File: src/rtl/adder_arbiter_pkg.sv
// Shared definitions for the adder arbiter: operand width, FSM encoding and
// the round-robin pick helper.
package adder_arbiter_pkg;

    localparam int unsigned OPW     = 32;
    localparam int unsigned MAX_REQ = 8;

    typedef enum logic [1:0] {
        ST_IDLE = 2'd0,
        ST_CALC = 2'd1,
        ST_HOLD = 2'd2
    } state_e;

    typedef struct packed {
        logic       found;
        logic [2:0] idx;
    } pick_t;

    // Round-robin search: scan from ptr upwards, wrapping at nreq-1 back to 0,
    // and return the first requester whose valid bit is set.
    function automatic pick_t rr_pick(input logic [MAX_REQ-1:0] valid,
                                      input logic [2:0]         ptr,
                                      input int unsigned        nreq);
        pick_t       p;
        int unsigned cand;
        p = '0;
        for (int unsigned k = 0; k < MAX_REQ; k++) begin
            if (k < nreq) begin
                cand = 32'(ptr) + k;
                if (cand >= nreq) begin
                    cand = cand - nreq;
                end
                if (!p.found && valid[3'(cand)]) begin
                    p.found = 1'b1;
                    p.idx   = 3'(cand);
                end
            end
        end
        return p;
    endfunction

endpackage

File: src/rtl/adder_arbiter_rca.sv
// 32-bit ripple-carry adder; exposes the carry into the MSB as well as the
// carry out so the caller can derive signed overflow.
module adder_arbiter_rca
    import adder_arbiter_pkg::*;
(
    input  logic [OPW-1:0] a,
    input  logic [OPW-1:0] b,
    input  logic           cin,
    output logic [OPW-1:0] sum,
    output logic           c31,
    output logic           cout
);

    logic [OPW:0] carry;

    // Bit-serial carry chain, one full adder per bit.
    always_comb begin
        carry    = '0;
        sum      = '0;
        carry[0] = cin;
        for (int unsigned i = 0; i < OPW; i++) begin
            sum[i]     = a[i] ^ b[i] ^ carry[i];
            carry[i+1] = (a[i] & b[i]) | (carry[i] & (a[i] ^ b[i]));
        end
    end

    assign c31  = carry[OPW-1];
    assign cout = carry[OPW];

endmodule

File: src/rtl/adder_arbiter.sv
// Round-robin arbiter sharing one ripple-carry adder among NREQ requesters.
// An operation is accepted, computed in the following cycle and then held
// on the result port until the consumer takes it.
module adder_arbiter
    import adder_arbiter_pkg::*;
#(
    parameter int unsigned NREQ = 4,
    parameter int unsigned IDW  = 2
) (
    input  logic                clk,
    input  logic                rst_n,
    input  logic [NREQ-1:0]     req_valid,
    output logic [NREQ-1:0]     req_ready,
    input  logic [NREQ*OPW-1:0] req_a,
    input  logic [NREQ*OPW-1:0] req_b,
    input  logic [NREQ-1:0]     req_sub,
    output logic                res_valid,
    input  logic                res_ready,
    output logic [OPW-1:0]      res_sum,
    output logic                res_cout,
    output logic                res_ovf,
    output logic [IDW-1:0]      res_id
);

    state_e           state_q, state_d;
    logic [IDW-1:0]   ptr_q, ptr_d;
    logic [OPW-1:0]   op_a_q, op_a_d;
    logic [OPW-1:0]   op_b_q, op_b_d;
    logic             op_sub_q, op_sub_d;
    logic [IDW-1:0]   op_id_q, op_id_d;
    logic             res_valid_q, res_valid_d;
    logic [OPW-1:0]   res_sum_q, res_sum_d;
    logic             res_cout_q, res_cout_d;
    logic             res_ovf_q, res_ovf_d;
    logic [IDW-1:0]   res_id_q, res_id_d;

    logic [MAX_REQ-1:0] valid_pad;
    pick_t              pick;
    logic               can_grant;
    logic               grant_en;
    logic [IDW-1:0]     gnt_id;
    logic [OPW-1:0]     sel_a;
    logic [OPW-1:0]     sel_b;
    logic               sel_sub;

    logic [OPW-1:0]     add_b;
    logic [OPW-1:0]     add_sum;
    logic               add_c31;
    logic               add_cout;

    // Arbitration: pick from the pointer; a grant is only possible when the
    // result slot is free (IDLE) or being drained this cycle (HOLD + res_ready).
    always_comb begin
        valid_pad             = '0;
        valid_pad[NREQ-1:0]   = req_valid;
        pick                  = rr_pick(valid_pad, 3'(ptr_q), NREQ);
        gnt_id                = IDW'(pick.idx);
        can_grant             = rst_n && ((state_q == ST_IDLE) ||
                                          ((state_q == ST_HOLD) && res_ready));
        grant_en              = can_grant && pick.found;
        req_ready             = '0;
        for (int unsigned i = 0; i < NREQ; i++) begin
            req_ready[i] = grant_en && (pick.idx == 3'(i));
        end
    end

    // Operand mux for the requester chosen by the arbiter.
    always_comb begin
        sel_a   = '0;
        sel_b   = '0;
        sel_sub = 1'b0;
        for (int unsigned i = 0; i < NREQ; i++) begin
            if (pick.idx == 3'(i)) begin
                sel_a   = req_a[i*OPW +: OPW];
                sel_b   = req_b[i*OPW +: OPW];
                sel_sub = req_sub[i];
            end
        end
    end

    // Subtraction is A + ~B + 1 through the same adder.
    assign add_b = op_b_q ^ {OPW{op_sub_q}};

    adder_arbiter_rca u_rca (
        .a    (op_a_q),
        .b    (add_b),
        .cin  (op_sub_q),
        .sum  (add_sum),
        .c31  (add_c31),
        .cout (add_cout)
    );

    // Next-state and datapath updates; a grant always launches CALC, so the
    // operand capture is shared by the IDLE and HOLD paths.
    always_comb begin
        state_d     = state_q;
        ptr_d       = ptr_q;
        op_a_d      = op_a_q;
        op_b_d      = op_b_q;
        op_sub_d    = op_sub_q;
        op_id_d     = op_id_q;
        res_valid_d = res_valid_q;
        res_sum_d   = res_sum_q;
        res_cout_d  = res_cout_q;
        res_ovf_d   = res_ovf_q;
        res_id_d    = res_id_q;

        if (grant_en) begin
            op_a_d   = sel_a;
            op_b_d   = sel_b;
            op_sub_d = sel_sub;
            op_id_d  = gnt_id;
            if (pick.idx == 3'(NREQ - 1)) begin
                ptr_d = '0;
            end else begin
                ptr_d = gnt_id + IDW'(1);
            end
        end

        case (state_q)
            ST_IDLE: begin
                if (grant_en) begin
                    state_d = ST_CALC;
                end
            end
            ST_CALC: begin
                res_sum_d   = add_sum;
                res_cout_d  = add_cout;
                res_ovf_d   = add_c31 ^ add_cout;
                res_id_d    = op_id_q;
                res_valid_d = 1'b1;
                state_d     = ST_HOLD;
            end
            ST_HOLD: begin
                if (res_ready) begin
                    res_valid_d = 1'b0;
                    state_d     = grant_en ? ST_CALC : ST_IDLE;
                end
            end
            default: begin
                res_valid_d = 1'b0;
                state_d     = ST_IDLE;
            end
        endcase
    end

    // State and datapath registers with asynchronous clear.
    always_ff @(posedge clk or negedge rst_n) begin
        if (!rst_n) begin
            state_q     <= ST_IDLE;
            ptr_q       <= '0;
            op_a_q      <= '0;
            op_b_q      <= '0;
            op_sub_q    <= 1'b0;
            op_id_q     <= '0;
            res_valid_q <= 1'b0;
            res_sum_q   <= '0;
            res_cout_q  <= 1'b0;
            res_ovf_q   <= 1'b0;
            res_id_q    <= '0;
        end else begin
            state_q     <= state_d;
            ptr_q       <= ptr_d;
            op_a_q      <= op_a_d;
            op_b_q      <= op_b_d;
            op_sub_q    <= op_sub_d;
            op_id_q     <= op_id_d;
            res_valid_q <= res_valid_d;
            res_sum_q   <= res_sum_d;
            res_cout_q  <= res_cout_d;
            res_ovf_q   <= res_ovf_d;
            res_id_q    <= res_id_d;
        end
    end

    assign res_valid = res_valid_q;
    assign res_sum   = res_sum_q;
    assign res_cout  = res_cout_q;
    assign res_ovf   = res_ovf_q;
    assign res_id    = res_id_q;

endmodule

File: config.mk
export PLATFORM = ihp-sg13g2
export DESIGN_NAME = adder_arbiter
export DESIGN_NICKNAME = d
export VERILOG_FILES = /design/src/rtl/adder_arbiter_pkg.sv /design/src/rtl/adder_arbiter_rca.sv /design/src/rtl/adder_arbiter.sv
export SDC_FILE = /design/constraint.sdc
export NUM_CORES = 1
export LEC_CHECK = 0
export BUFFER_PORTS_ARGS = -buffer_cell sg13g2_buf_2
export CORE_ASPECT_RATIO = 0.5
export CORE_MARGIN = 35
export CORE_UTILIZATION = 40
export CTS_CLUSTER_SIZE = 7
export DETAILED_ROUTE_END_ITERATION = 6
export PLACE_DENSITY = 0.71
export SYNTH_ARGS = -nofsm -noshare
export SYNTH_HDL_FRONTEND = slang
export SYNTH_SLANG_ARGS = --single-unit
File: constraint.sdc
create_clock -name clk -period 2.55 [get_ports clk]
set_input_delay 0.255 -clock clk [delete_from_list [all_inputs] [get_ports clk]]
set_output_delay 0.255 -clock clk [all_outputs]
set_load 0.02 [all_outputs]
==> results.toml <==
[critical_path]
r2r_cells = 18
arrival_ns = 2.64
cp_top_family = "compound AO/OA/AOI/OAI gates"
slowest_delay_ns = 0.27
end_kind = "flip-flop"
cp_slowest_cell = "or4_2"
cp.depth = 18
critPathBufInv = 4
cp_max_fo = 8
worstSetupStartpointType = "flip-flop"
critPathKind = "flip-flop to flip-flop"
critical_path_required_ns = 2.64
path_cells = "buf_8, buf_4, nor2b_1, and2_1, or3_1, o21ai_1, buf_2, a221oi_1, a21oi_1, or4_2, nand3_1, a21oi_2, buf_8, o21ai_1, a221oi_1, a221oi_1, xnor2_1, o21ai_1"

[drt]
wire_per_inst_um = 34.19
drc_errors = 0
drtIter0Drc = 564
via_per_inst = 6.306
ant_nets = 0
dr.pass1.iters = 4
drt_wl_total_mm = 48.56
vias = 8954

[sta]
hold_violations = 0
slew_violations = 0
fin_crit_ns = 2.545
relSlewSlack = 0.8330
finalClockSkew_ns = 0.005907
worstMarginPinSlew_ns = 0.4188
setup_viol = 0
fin_crit_sh = 0.9982
max_freq_ghz = 0.3929
rsz0062_at_grt = "true"
drv_fanout = 1

[clock_network]
cts_buffers = 17
insertion_delay_ns = 0.22
numClockSinks = 108
cts_tree = "built"
clkTransAtPathRegs_ns = 0.03
htreeDepth = 4
root_buffer = "buf_16"
cts.path.max_buffers = 2
postCtsHoldBufs = 0

[cells_and_area]
final_core_util = 0.5074
final_cells = 1420
fin_nets = 1685
drive_gt1_frac = 0.2768
final_common_cell = "buf_2"
area_growth_pct = 23.48
num_antenna_cells = 0
layout_common_cells = "buf_2, o21ai_1, buf_1, nand2_1, dfrbpq_1"

[floorplan]
ios = 308
die_area_mm2 = 0.07620
tapCellCount = 0
initial_core_util = 0.4109
dieHeight_um = 213.5
core_mm2 = 0.04008
fp-row-count = 37
dieWidth_um = 357.0

[min_path]
hp-class = "input pin to flip-flop"
holdPathStages = 4

[outcome]
run_status = "finished, violations left"
violations = "fanout limit"

[yosys]
syn-num-nets = 1309
synth_area_mm2 = 0.01647
ys.warnings.count = 1
yosys_register_bits = 108
postSynthCellCount = 1042
synthFlopType = "dfrbpq_1"
syn_avg_cell_area_um2 = 15.81
ys_types = 39
yosysSeqAreaShare = 0.3213

[place]
port_buffers = 307
dp_hpwl_mm = 41.47
dp_cells = 1370
place.gp.congestion = 0.5432

[pwr]
powerDensity_mw_per_mm2 = 615.1
p_leak_uw = 1.369
ir_worst_vdd_uv = 10930

[run]
drv_cap = 0

[global_route]
grt_max_degree = 17
first_global_vias = 9017
overflow = 0
grt_first_pass_wirelength_mm = 69.03
antenna_found_initial = 0
grt_usage = 0.07996
per-stage QoR:
stage	hold WS [ns]	total power [µW]	setup slack, ns	setup TNS [ns]	instance area [µm²]
2_1_floorplan	0.2821	9116	0.2644	0	16470
5_1_grt	0.2515	13310	-0.1769	-0.4513	20340
4_1_cts	0.2318	12180	0.003150	0	20020
3_3_place_gp	0.2716	10420	0.03335	0	19190
3_5_place_dp	0.2758	10630	-0.08995	-0.1996	19190
6_report	0.2737	12510	0.004713	0	20340
state kept, by name, indices dropped and copies added (netlist names):
signal,cells
res_sum,32
res_cout,1
res_id,2
op_a_q,32
res_ovf,1
state_q,2
op_b_q,32
res_valid,1
op_id_q,2
op_sub_q,1
ptr_q,2
worst min-delay path: cells and delay by family:
| family | cells | cell delay [ns] |
|---|---|---|
| compound gates | 2 | 0.12 |
| buf+inv | 2 | 0.10 |
cell type report:
class / count / area (µm²)
clock buffer: 17 / 771.1
clock inverter: 4 / 21.77
fill: 2308 / 19740
inverter: 48 / 264.9
multi-input combinational: 776 / 9890
sequential: 108 / 5309
timing repair buffer: 467 / 4079
metal layers:
| metal | part of all wire | up-vias | wire length, µm | track usage |
|---|---|---|---|---|
| Metal5 | 0.0012 | - | 60 | 0 |
| Metal4 | 0.030 | 13 | 1475 | 0.002667 |
| Metal3 | 0.37 | 267 | 17870 | 0.1094 |
| Metal2 | 0.60 | 4086 | 29150 | 0.2200 |
| Metal1 | - | 4588 | - | - |
cell usage after synthesis (3+ instances only):
cell	count	area, µm²
mux4_1	65	2477
nand2_1	108	783.8
o21ai_1	151	1370
xnor2_1	57	827.4
nand2b_1	22	199.6
or2_1	14	127.0
nand3b_1	5	63.50
buf_2	13	117.9
inv_1	47	255.8
a221oi_1	21	304.8
or3_1	4	50.80
nor2b_1	23	208.7
buf_1	76	551.6
xor2_1	27	391.9
nor3_1	15	136.1
mux2_1	40	725.8
and4_1	3	43.55
nor2_1	54	391.9
and2_1	13	117.9
dfrbpq_1	108	5291
nand4_1	4	43.55
a21o_1	18	228.6
nor4_1	4	43.55
nand3_1	23	208.7
a22oi_1	22	238.7
buf_8	5	117.9
a21oi_2	4	58.06
buf_4	14	203.2
a21oi_1	65	589.7
timing repair:
action | in CTS | in global routing
setup buffers | 3 | 26
gates resized for setup | 6 | 32
hold endpoints to repair | 0 | 0
setup endpoints to repair | 6 | 9
cloned | 0 | 0
pin swaps | 7 | 29
cell families (layout without fill, tap and decap cells):
group / after synthesis / after routing / synth area share
AO/OA/AOI/OAI: 283 / 283 / 0.1712
XOR/XNOR: 84 / 84 / 0.07404
buffers and inverters: 158 / 536 / 0.08164
flip-flops: 108 / 108 / 0.3213
multiplexers: 105 / 105 / 0.1945
AND/OR/NAND/NOR: 304 / 304 / 0.1574
final timing paths:
kind / startpoint / endpoint / slack (ns)
hold / removal: res_ready / res_valid / 0.27
setup / recovery: op_sub_q / res_sum[31] / 0.005
max in group asynchronous: rst_n / res_sum[13] / 1.24
hold reg to reg: res_sum[0] / res_sum[0] / 0.28
setup reg to reg: op_sub_q / res_sum[31] / 0.005
min in group asynchronous: rst_n / op_sub_q / 0.49
report_power, final:
part	total, µW	internal [µW]	switching, µW
clock network	1480	967	512
registers	4050	3410	642
logic	6980	3350	3630
(Power assumes the default switching activity.)
